===== config.mk =====
export PLATFORM = asap7
export DESIGN_NAME = vector_permute_seq_ctrl
export DESIGN_NICKNAME = d
export VERILOG_FILES = /design/src/rtl/vector_permute_seq_ctrl.sv
export SDC_FILE = /design/constraint.sdc
export NUM_CORES = 1
export LEC_CHECK = 0
export BUFFER_PORTS_ARGS = -buffer_cell BUFx4_ASAP7_75t_R
export CAP_MARGIN = 10
export CORE_AREA = 2 2 14.8 11.8
export CORNER = WC
export CTS_CLUSTER_DIAMETER = 40
export DETAILED_ROUTE_END_ITERATION = 12
export DIE_AREA = 0 0 16.8 13.8
export MAX_ROUTING_LAYER = M5
export SKIP_LAST_GASP = 1
export SLEW_MARGIN = 10
export SYNTH_ARGS = -nofsm -noshare
export SYNTH_HDL_FRONTEND = slang
export SYNTH_SLANG_ARGS = --single-unit

===== constraint.sdc =====
# times in ps, capacitances in fF
create_clock -name clk -period 725 [get_ports clk]
set_input_delay 108.75 -clock clk [delete_from_list [all_inputs] [get_ports clk]]
set_output_delay 108.75 -clock clk [all_outputs]
set_load 1 [all_outputs]

===== src/rtl/vector_permute_seq_ctrl.sv =====
// Vector permute sequencing control: decodes Fxv permute opcodes into registered
// datapath controls and splits large element shifts into STEP_MAX-bounded passes.
package vector_permute_pkg;
  typedef logic [9:0] fxv_opcd_t;
  typedef logic [1:0] permute_size_t;

  localparam fxv_opcd_t XO_FXVPCKBU  = 10'd1;
  localparam fxv_opcd_t XO_FXVPCKBL  = 10'd2;
  localparam fxv_opcd_t XO_FXVUPCKBL = 10'd3;
  localparam fxv_opcd_t XO_FXVUPCKBR = 10'd4;
  localparam fxv_opcd_t XO_FXVSPLATH = 10'd5;
  localparam fxv_opcd_t XO_FXVSPLATB = 10'd6;
  localparam fxv_opcd_t XO_FXVSHH    = 10'd7;
  localparam fxv_opcd_t XO_FXVSHB    = 10'd8;
  localparam fxv_opcd_t XO_FXVSEL    = 10'd9;

  typedef enum logic [2:0] {
    PERMUTE_PACK   = 3'd0,
    PERMUTE_SPLAT  = 3'd1,
    PERMUTE_SPLATB = 3'd2,
    PERMUTE_SHIFT  = 3'd3,
    PERMUTE_SHIFTB = 3'd4,
    PERMUTE_SELECT = 3'd5
  } permute_op_t;

  typedef struct packed {
    permute_op_t   op;
    logic          pack_upper;
    logic          pack_lower;
    logic          unpack_left;
    logic          unpack_right;
    logic [31:0]   g;
    permute_size_t size;
  } ctrl_t;
endpackage

module vector_permute_seq_ctrl import vector_permute_pkg::*; #(
  parameter int NUM_ELEMS = 8,
  parameter int ELEM_SIZE = 16,
  parameter int SHIFT_W   = 5,
  parameter int STEP_MAX  = 4,
  parameter int LATENCY   = 1
) (
  input  logic               clk,
  input  logic               reset,
  input  logic               valid,
  input  fxv_opcd_t          xo,
  input  logic [31:0]        g,
  input  permute_size_t      size,
  input  logic [SHIFT_W-1:0] shift,
  input  logic               stall,
  output logic               ready,
  output logic               busy,
  output logic               issue,
  output permute_op_t        op,
  output logic               pack_upper,
  output logic               pack_lower,
  output logic               unpack_left,
  output logic               unpack_right,
  output logic [31:0]        g_out,
  output permute_size_t      size_out,
  output logic [SHIFT_W-1:0] shift_out,
  output logic               pass_first,
  output logic               pass_last,
  output logic               keep_res,
  output logic               result_avail
);
  typedef enum logic {IDLE, PASS} state_t;

  localparam logic [SHIFT_W-1:0] STEP = SHIFT_W'(STEP_MAX);

  state_t             state_q, state_d;
  ctrl_t              ctrl_q, ctrl_d, dec;
  logic [SHIFT_W-1:0] rem_q, rem_d, shamt_q, shamt_d;
  logic               neg_q, neg_d, issue_q, issue_d, first_q, first_d, last_q, last_d;
  logic [LATENCY-1:0] vld_pipe_q, vld_pipe_d;
  logic               accept, is_shift, src_neg;
  logic [SHIFT_W-1:0] mag_in, src_mag, step, pass_amt;

  assign ready = ~reset & ((state_q == IDLE) | last_q);
  assign busy  = (state_q == PASS) & ~last_q;

  always_comb begin
    accept   = valid & ready & ~stall;
    // magnitude taken unsigned so the most negative shift still has a valid |shift|
    mag_in   = shift[SHIFT_W-1] ? (~shift + SHIFT_W'(1)) : shift;
    dec      = '0;
    dec.g    = g;
    dec.size = size;
    is_shift = 1'b0;
    case (xo)
      XO_FXVPCKBU:  dec.pack_upper   = 1'b1;
      XO_FXVPCKBL:  dec.pack_lower   = 1'b1;
      XO_FXVUPCKBL: dec.unpack_left  = 1'b1;
      XO_FXVUPCKBR: dec.unpack_right = 1'b1;
      XO_FXVSPLATH: dec.op = PERMUTE_SPLAT;
      XO_FXVSPLATB: dec.op = PERMUTE_SPLATB;
      XO_FXVSHH:    begin dec.op = PERMUTE_SHIFT;  is_shift = 1'b1; end
      XO_FXVSHB:    begin dec.op = PERMUTE_SHIFTB; is_shift = 1'b1; end
      XO_FXVSEL:    dec.op = PERMUTE_SELECT;
      default:      dec.op = PERMUTE_PACK;
    endcase

    src_mag  = accept ? (is_shift ? mag_in : '0) : rem_q;
    src_neg  = accept ? (is_shift & shift[SHIFT_W-1]) : neg_q;
    step     = (src_mag > STEP) ? STEP : src_mag;
    pass_amt = src_neg ? (~step + SHIFT_W'(1)) : step;

    state_d    = state_q;
    ctrl_d     = ctrl_q;
    rem_d      = rem_q;
    shamt_d    = shamt_q;
    neg_d      = neg_q;
    issue_d    = issue_q;
    first_d    = first_q;
    last_d     = last_q;
    vld_pipe_d = vld_pipe_q;
    if (!stall) begin
      issue_d       = 1'b0;
      first_d       = 1'b0;
      last_d        = 1'b0;
      vld_pipe_d[0] = last_q;
      for (int i = 1; i < LATENCY; i++) vld_pipe_d[i] = vld_pipe_q[i-1];
      if (accept) begin
        state_d = PASS;
        ctrl_d  = dec;
        neg_d   = src_neg;
        rem_d   = src_mag - step;
        shamt_d = pass_amt;
        issue_d = 1'b1;
        first_d = 1'b1;
        last_d  = (src_mag == step);
      end else if (state_q == PASS && !last_q) begin
        rem_d   = src_mag - step;
        shamt_d = pass_amt;
        issue_d = 1'b1;
        last_d  = (src_mag == step);
      end else if (state_q == PASS) begin
        state_d = IDLE;
      end
    end
  end

  always_ff @(posedge clk or posedge reset) begin
    if (reset) begin
      state_q    <= IDLE;
      ctrl_q     <= '0;
      rem_q      <= '0;
      shamt_q    <= '0;
      neg_q      <= 1'b0;
      issue_q    <= 1'b0;
      first_q    <= 1'b0;
      last_q     <= 1'b0;
      vld_pipe_q <= '0;
    end else begin
      state_q    <= state_d;
      ctrl_q     <= ctrl_d;
      rem_q      <= rem_d;
      shamt_q    <= shamt_d;
      neg_q      <= neg_d;
      issue_q    <= issue_d;
      first_q    <= first_d;
      last_q     <= last_d;
      vld_pipe_q <= vld_pipe_d;
    end
  end

  assign issue        = issue_q;
  assign op           = ctrl_q.op;
  assign pack_upper   = ctrl_q.pack_upper;
  assign pack_lower   = ctrl_q.pack_lower;
  assign unpack_left  = ctrl_q.unpack_left;
  assign unpack_right = ctrl_q.unpack_right;
  assign g_out        = ctrl_q.g;
  assign size_out     = ctrl_q.size;
  assign shift_out    = shamt_q;
  assign pass_first   = first_q;
  assign pass_last    = last_q;
  assign keep_res     = ~stall & ~reset;
  assign result_avail = vld_pipe_q[LATENCY-1];

`ifndef SYNTHESIS
  if (NUM_ELEMS < 1 || ELEM_SIZE < 1 || LATENCY < 1 || STEP_MAX < 1 ||
      STEP_MAX > 2**(SHIFT_W-1)) begin : g_param_err
    $error("vector_permute_seq_ctrl: illegal parameter set");
  end

  a_valid_ready: assert property (@(posedge clk) disable iff (reset) valid |-> ready);
  a_valid_stall: assert property (@(posedge clk) disable iff (reset)
                                  (stall && $past(stall)) |-> $stable(valid));
`endif
endmodule


==> results of run 1 <==
==> worst max-delay path, delay by kind of cell, from the launching register on <==
family / cells / cell delay [ps]
AO/OA/AOI/OAI: 3 / 125
XOR/XNOR: 1 / 41
buffers and inverters: 2 / 136
flip-flops: 1 / 120
AND/OR/NAND/NOR: 1 / 49
==> area by class of cell <==
type                    count  area, um^2  share of cell area [%]
well taps                  70       2.041                   3.601
clock buffers               5      0.5103                  0.9002
inverters                  64       2.901                   5.118
tie cells                  56       2.449                   4.321
multi-input cells         160       16.40                   28.94
repair buffers            109       11.01                   19.42
clock inverters             2      0.1458                  0.2572
flip-flops and latches     56       21.23                   37.45
==> state kept, by name (all words and copies together), names as in the netlist, 2 cells and up <==
name	flops
g_out	32
op	3
rem_q	5
shift_out	4
size_out	2
==> cell families (layout without fill, tap and decap cells) <==
logic type,Yosys count,in the layout
simple gates,77,77
other cells,1,56
compound gates,79,79
buf+inv,81,180
xor+xnor,4,4
flops,56,56
==> layout by cell type, fill, tap and decap left out, types with 4 or more instances in the layout <==
cell	netlist	final
OR2x2	39	39
TIEHIx1	1	56
INVx1	63	62
OA21x2	39	39
NAND2x1	8	8
AND3x1	4	4
AND2x2	8	8
AND4x1	4	4
BUFx4	0	110
OAI21x1	5	5
OR3x1	5	5
BUFx2	14	4
AO21x1	15	15
OAI22x1	4	4
DFFASRHQNx1	56	56
==> layer usage <==
layer  part of all wire, %  GRT usage (%)  vias up
M3                      39          8.439      172
M5                     5.8          2.014        0
M1                       -              -     1190
M7                       0              -        -
M2                      44          13.25     1635
M4                      11          2.693       55
M6                       0              -        0
==> report_power, final <==
| group | leakage [nW] | internal, mW | switching (mW) | total, mW |
|---|---|---|---|---|
| Sequential | 136 | 0.104 | 0.00964 | 0.114 |
| Combinational | 472 | 0.0813 | 0.0563 | 0.138 |
| Clock | 10.4 | 0.0108 | 0.0218 | 0.0326 |
| Total | 619 | 0.196 | 0.0877 | 0.284 |
==> path summary, 6_finish.rpt <==
kind	cells past startpoint	slack, ps	to
min	2	67	size_out[1]$_DFFE_PP0P_
max	7	223	shift_out[1]$_DFFE_PP0P_
max reg2reg	7	223	shift_out[1]$_DFFE_PP0P_
min in group clk	2	67	state_q$_DFFE_PP0P_
max in group asynchronous	3	487	shift_out[1]$_DFFE_PP0P_
min reg2reg	1	79	rem_q[4]$_DFFE_PP0P_
==> metrics by stage <==
stage	std cells	hold slack [ps]	worst slack, ps	utilization, %	area, um^2
2_1_floorplan	353	75.91	160.1	-	44.41
3_3_place_gp	515	81.28	165.4	46.53	56.03
3_5_place_dp	515	79.71	162.3	46.53	56.03
4_1_cts	522	66.20	217.8	47.07	56.69
5_1_grt	522	64.10	200.0	47.07	56.69
6_report	522	66.61	222.9	47.07	56.69
==> metrics.txt, run 1 <==
Initial Util=between 30% and 40%; M3 WL=approximately 390 um; RSZ-0062 raised after global routing=no; kind of critical path=reg -> reg; ratio of final minimum period to clock period=between 60% and 70%; PwrDens=around 5000 mW/mm^2; simple-gate share of the synthesized area=16.83%; sequential-to-total area share from yosys stat=about half; Synth cell types=34; RR Startpoint=pass_last$_DFFE_PP0N_; drt drc=0; Highest Clock Rate=between 1.5 and 2 GHz; Post-synth ARST share=100.0%; TritonCTS clock tree=done; DRT iter0 DRCs=between 50 and 60; post-synthesis compound-gate area fraction=between 20% and 30%; largest net degree at the start of global routing=33; Synth Cell Area=42.01 um^2; CP startpoint=pass_last$_DFFE_PP0N_; Vias=around 3,100; area share of the largest cell type after synthesis=around half; number of vias per cell=slightly below 6; clock root buffer=BUFx4; M2 wire length=roughly 450 um; Pwr Total=284.3 uW; die area=231.8 um^2; Setup crit start kind=register; P&R area growth vs syn=34.95%; adder-cell share of the synthesized area=0%; final setup fails=0; worst skew pair latency=around 85 ps; Rows=35; WP data required=779 ps; Ports=106; Syn Inst Count=298; PostCTS Resize Cnt=0; Mean Syn Cell Area=0.1410 um^2; cts hold-fix bufs=0; worst hold path class=in -> async; WL final=1010 um; Slew HR=about 46%; number of nets in the layout=slightly above 500; Synth Flop Type=DFFASRHQNx1; min cycle time layout=approximately 500 ps; slowest CP cell=DFFASRHQNx1; Die Ht=around 14 um; Clock Sinks=56; arrival time at the worst endpoint=between 500 and 600 ps; Post-DP HPWL=794.9 um; largest buffer count on any clock path=2; Ys Warns=1; router iterations before antenna repair=3; Cell Chain, Critical Path=INVx1, OA211x2, BUFx2, OR3x1, OA21x2, XOR2x2, OAI22x1; clk_skew=between 6 and 7 ps; cell taking the most area after synthesis=DFFASRHQNx1; Static Leak=618.8 nW; remaining antenna violation count after routing=0; largest family of logic cells by synthesized area=compound AO/OA/AOI/OAI gates; Reg clk slew, reported paths=approximately 46 ps; dominant cell by count in the synthesized netlist=INVx1; slowest stage delay, CP=120 ps; max-slew violation count=0; Max-Cap Viols=0; most area-consuming cells after synthesis=DFFASRHQNx1 51%, OA21x2 9.5%, OR2x2 8.1%; first-pass GRT wire length=around 1600 um; setup bufs post-CTS=0; Yosys reg bits=56; final hold vios=0; gr usage total=about 6.9%; GP Congestion=approximately 0.58; crit-path max FO=24; M4 routed WL=112 um; number of global-route vias before repair=2,884; ANT cells=0; crit path capture type=register; H-tree Lvls=2; Routed WL per cell=roughly 1.9 um; VDD IR-drop max=roughly 1.2 mV; IO buf count=approximately 110; XOR/XNOR Fraction of Synth Area=1.527%; share of cells above drive strength 1=between 40% and 50%; Worst Max-Slew Pin Slew=171.3 ps; most frequent cells after synthesis=63 x INVx1, 56 x DFFASRHQNx1, 39 x OA21x2, 39 x OR2x2, 15 x AO21x1; Num CTS Buffers=5; DIE WIDTH=~17 um; global route total overflow=0; fill count=653; Core Footprint=120.4 um^2; status=completed; setup_tns=0 ps
(Power assumes the default switching activity.)
==> run 2, diff against run 1 <==
clock period = 515 ps   (was 725 ps; I/O delays follow)
==> run 2 against run 1 <==
Die area unchanged. Sequential power increased by 40%. Via count increased by 1.2%. Hold slack got worse by 44 ps. Combinational power increased by 41%. Clock-buffer cell count increased by 1. Final area increased by 0.46%. Maximum frequency increased by 7.7%. Total power increased by 42%. Routed wire length increased by 1.8%. First-iteration DRC count increased by 29%. Utilization increased by 0.22 points. Largest cell class unchanged. Highest routed layer unchanged.
==> metrics.txt, run 2 (synthesized netlist as in run 1, its figures left out) <==
largest buffer count on any clock path=2; Post-DP HPWL=about 810 um; PostCTS Resize Cnt=0; IO buf count=approximately 110; worst skew pair latency=about 86 ps; clock root buffer=BUFx4; Num CTS Buffers=5; M4 routed WL=129 um; TritonCTS clock tree=done; Setup crit start kind=register; commonest non-fill, non-tap cell in the layout=BUFx4; first-pass GRT wire length=around 1600 um; Static Leak=624.1 nW; kind of critical path=reg -> reg; Final Instance Area=between 50 and 60 um^2; final setup fails=0; WL final=1028 um; WP data required=around 580 ps; PwrDens=just over 7000 mW/mm^2; Clock Sinks=56; largest net degree at the start of global routing=35; smallest setup slack after layout=48.59 ps; Vias=3,088; P&R area growth vs syn=35.58%; Core Footprint=approximately 120 um^2; max reg flops=32; global route total overflow=0; RSZ-0062 raised after global routing=no; placed inst area=about 56 um^2; Max-Cap Viols=0; Worst Max-Slew Pin Slew=around 230 ps; Reg clk slew, reported paths=47 ps; min cycle time layout=approximately 470 ps; router iterations before antenna repair=2; worst hold path class=in -> async; Slew HR=29.31%; ratio of final minimum period to clock period=90.57%; status=completed; M3 WL=399 um; final hold vios=0; drt drc=0; arrival time at the worst endpoint=roughly 530 ps; ANT cells=0; crit path capture type=register; crit-path max FO=25; Highest Clock Rate=2.144 GHz; remaining antenna violation count after routing=0; VDD IR-drop max=between 1.5 and 2 mV; H-tree Lvls=2; GP Congestion=about 0.59; Rows=35; Pwr Total=a little over 400 uW; DRT iter0 DRCs=67; setup bufs post-CTS=0; cts hold-fix bufs=0; M2 wire length=441 um; setup_tns=0 ps; gr usage total=around 7.0%; clk_skew=roughly 5.4 ps; number of nets in the layout=between 500 and 600; Routed WL per cell=1.958 um; Ports=around 110; share of cells above drive strength 1=48.57%; max-slew violation count=0; most frequent cells in the layout=110 x BUFx4, 62 x INVx1, 56 x DFFASRHQNx1, 56 x TIEHIx1; number of global-route vias before repair=2,854; Initial Util=about a third; Die Ht=roughly 14 um; number of vias per cell=5.882; die area=between 200 and 250 um^2; post-placement setup slack=around 24 ps; DIE WIDTH=16.80 um
[run 2: cell count changes in the layout (fill, tap and decap cells not counted)]
cell | before | now
BUFx2 | 4 | 7
INVx6 | 1 | 2
INVx3 | 3 | 2
[run 2: where the power goes]
part	leakage [nW]	internal, mW	switching, mW
sequential	136	0.146	0.0137
clock	12.4	0.0172	0.0329
combinational	475	0.115	0.0792
total	624	0.278	0.126
[run 2: layout make-up]
class	instances	area, um^2
clock buffer	6	0.5832
multi-input combinational	160	16.40
tie	56	2.449
tap	70	2.041
fill	678	63.48
inverter	64	2.901
clock inverter	2	0.1895
sequential	56	21.23
timing repair buffer	111	11.15
[run 2: final timing paths]
| check | from | endpoint | slack (ps) | depth (start not counted) |
|---|---|---|---|---|
| max in group asynchronous | reset | g_out[22]$_DFFE_PP0P_ | 311 | 3 |
| hold reg to reg | rem_q[4]$_DFFE_PP0P_ | rem_q[4]$_DFFE_PP0P_ | 80 | 1 |
| min in group clk | valid | state_q$_DFFE_PP0P_ | 31 | 2 |
| hold / removal | reset | pass_last$_DFFE_PP0N_ | 22 | 2 |
| setup reg to reg | pass_last$_DFFE_PP0N_ | g_out[31]$_DFFE_PP0P_ | 49 | 5 |
| setup / recovery | pass_last$_DFFE_PP0N_ | g_out[31]$_DFFE_PP0P_ | 49 | 5 |
[run 2: per-stage QoR]
stage | std cells | utilization (%) | hold slack, ps
global placement | 517 | 46.65 | 80.00
global route | 525 | 47.29 | 22.09
finish | 525 | 47.29 | 22.12
CTS | 525 | 47.29 | 21.38
detailed placement | 517 | 46.65 | 80.85
floorplan | 353 | - | 75.91
[run 2: routing by layer]
metal | GRT usage (%) | part of all wire, % | vias to the layer above
M7 | - | 0 | -
M4 | 2.861 | 13 | 55
M3 | 8.478 | 39 | 203
M6 | - | 0 | 0
M2 | 13.30 | 43 | 1635
M5 | 1.875 | 5.5 | 0
M1 | - | - | 1195
[run 2: critical path: stages (launching register included)]
cell,delay [ps]
DFFASRHQNx1,120
INVx1,41
OA211x2,71
BUFx2,54
BUFx2,88
OA21x2,58
==> run 3, diff against run 2 <==
CORE_AREA = 2 2 12.5 10.1   (was 2 2 14.8 11.8)
DIE_AREA = 0 0 14.5 12.1   (was 0 0 16.8 13.8)
PLACE_DENSITY = 0.81   (was default)
==> run 3 against run 2 <==
Maximum frequency is 0.23% lower. Routed wire length down 6.3%. Clock power down 14%. First-iteration DRC count grew 7.5%. Critical path type unchanged. Sequential cell count stayed put. Clock skew grew 4.7 ps. Via count rose by 1.6%. Die area is 24% lower.
==> metrics.txt, run 3 (synthesized netlist as in run 1, its figures left out) <==
PostCTS Resize Cnt=0; number of vias per cell=roughly 6; share of cells above drive strength 1=about half; crit path capture type=register; DRT iter0 DRCs=72; worst hold path class=in -> reg; cts hold-fix bufs=0; GP Congestion=approximately 0.55; M3 Use GR=a little under an eighth; WL final=963 um; worst skew pair latency=roughly 89 ps; largest buffer count on any clock path=2; Core Footprint=81.60 um^2; PwrDens=between 7000 and 8000 mW/mm^2; router iterations before antenna repair=3; VDD IR-drop max=between 3 and 4 mV; M4 GRT Util=between 3 and 4%; WP data required=579 ps; M3 WL=roughly 400 um; M2 usage=between 10% and 20%; Die Ht=12.10 um; Max-Cap Viols=0; ratio of final minimum period to clock period=slightly above 90%; Clock Sinks=56; max-slew violation count=0; gr usage total=around 8.6%; Worst Max-Slew Pin Slew=about 260 ps; Routed WL per cell=1.881 um; Post-Layout Cell Count=512; max reg flops=32; WHS=between 20 and 25 ps; DIE WIDTH=~15 um; die area=~180 um^2; largest net degree at the start of global routing=57; clk_skew=around 10 ps; remaining antenna violation count after routing=0; final setup fails=0; status=completed; final hold vios=0; Num CTS Buffers=5; TritonCTS clock tree=done; Slew HR=about 18%; number of global-route vias before repair=approximately 2,900; Reg clk slew, reported paths=between 70 and 80 ps; global route total overflow=0; smallest setup slack after layout=roughly 48 ps; Highest Clock Rate=~2.1 GHz; IO buf count=105; fill count=431; first-pass GRT wire length=about 1500 um; min cycle time layout=467.5 ps; clock root buffer=BUFx2; commonest non-fill, non-tap cell in the layout=BUFx4; Ports=about 110; setup_tns=0 ps; number of nets in the layout=around 510; Post-DP HPWL=just under 800 um; R2R setup slack=between 40 and 50 ps; Final Instance Area=around 56 um^2; setup bufs post-CTS=0; RSZ-0062 raised after global routing=no; Initial Util=about half; placed inst area=~56 um^2; crit-path max FO=32; Setup crit start kind=register; Rows=29; P&R area growth vs syn=34.43%; post-placement setup slack=37.13 ps; drt drc=0; arrival time at the worst endpoint=531 ps; Placed Cells=about 500; H-tree Lvls=2; Static Leak=622.9 nW; M4 routed WL=around 120 um; Vias=roughly 3,100; kind of critical path=reg -> reg; most frequent cells in the layout=105 x BUFx4, 62 x INVx1, 56 x DFFASRHQNx1, 56 x TIEHIx1; ANT cells=0; M2 wire length=roughly 400 um; Most Crowded Layer GR=M2
==> run 3: worst max-delay path: stages, from the launching register on <==
cell and delay, ps:
DFFASRHQNx1 128, INVx1 43, OA211x2 53, BUFx6f 41, BUFx2 101, OA21x2 63
==> run 3: layout make-up <==
cell class | count | area, um^2 | area share (%)
Sequential cell | 56 | 21.23 | 37.59
Multi-Input combinational cell | 160 | 16.40 | 29.05
Timing Repair Buffer | 110 | 11.17 | 19.78
Inverter | 64 | 2.901 | 5.138
Tie cell | 56 | 2.449 | 4.338
Tap cell | 58 | 1.691 | 2.995
Clock buffer | 6 | 0.4374 | 0.7746
Clock inverter | 2 | 0.1895 | 0.3357
==> run 3: worst paths after layout <==
path / to / startpoint / cells past startpoint
setup / recovery: g_out[12]$_DFFE_PP0P_ / pass_last$_DFFE_PP0N_ / 5
max in group asynchronous: pack_lower$_DFFE_PP0P_ / reset / 3
hold / removal: state_q$_DFFE_PP0P_ / valid / 2
setup reg to reg: g_out[12]$_DFFE_PP0P_ / pass_last$_DFFE_PP0N_ / 5
min in group asynchronous: pass_last$_DFFE_PP0N_ / reset / 3
hold reg to reg: rem_q[4]$_DFFE_PP0P_ / rem_q[4]$_DFFE_PP0P_ / 1
==> run 3: stage by stage <==
step	total power [mW]	util (%)
2_1_floorplan	0.2765	-
3_3_place_gp	0.3574	68.43
3_5_place_dp	0.3597	68.43
4_1_cts	0.4017	69.20
5_1_grt	0.4153	69.20
6_report	0.3976	69.20
==> run 3: power breakdown <==
part	leakage [nW]	switching, mW	internal [mW]	total (mW)
registers	136	0.0139	0.146	0.160
clock network	8.84	0.0317	0.0114	0.0432
logic	478	0.0788	0.115	0.194
total	623	0.124	0.273	0.398
==> run 3: per-layer routing <==
metal | vias up | share of wire, %
M2 | 1659 | 41
M4 | 54 | 13
M7 | - | 0
M6 | 0 | 0
M1 | 1193 | -
M3 | 231 | 41
M5 | 0 | 4.8
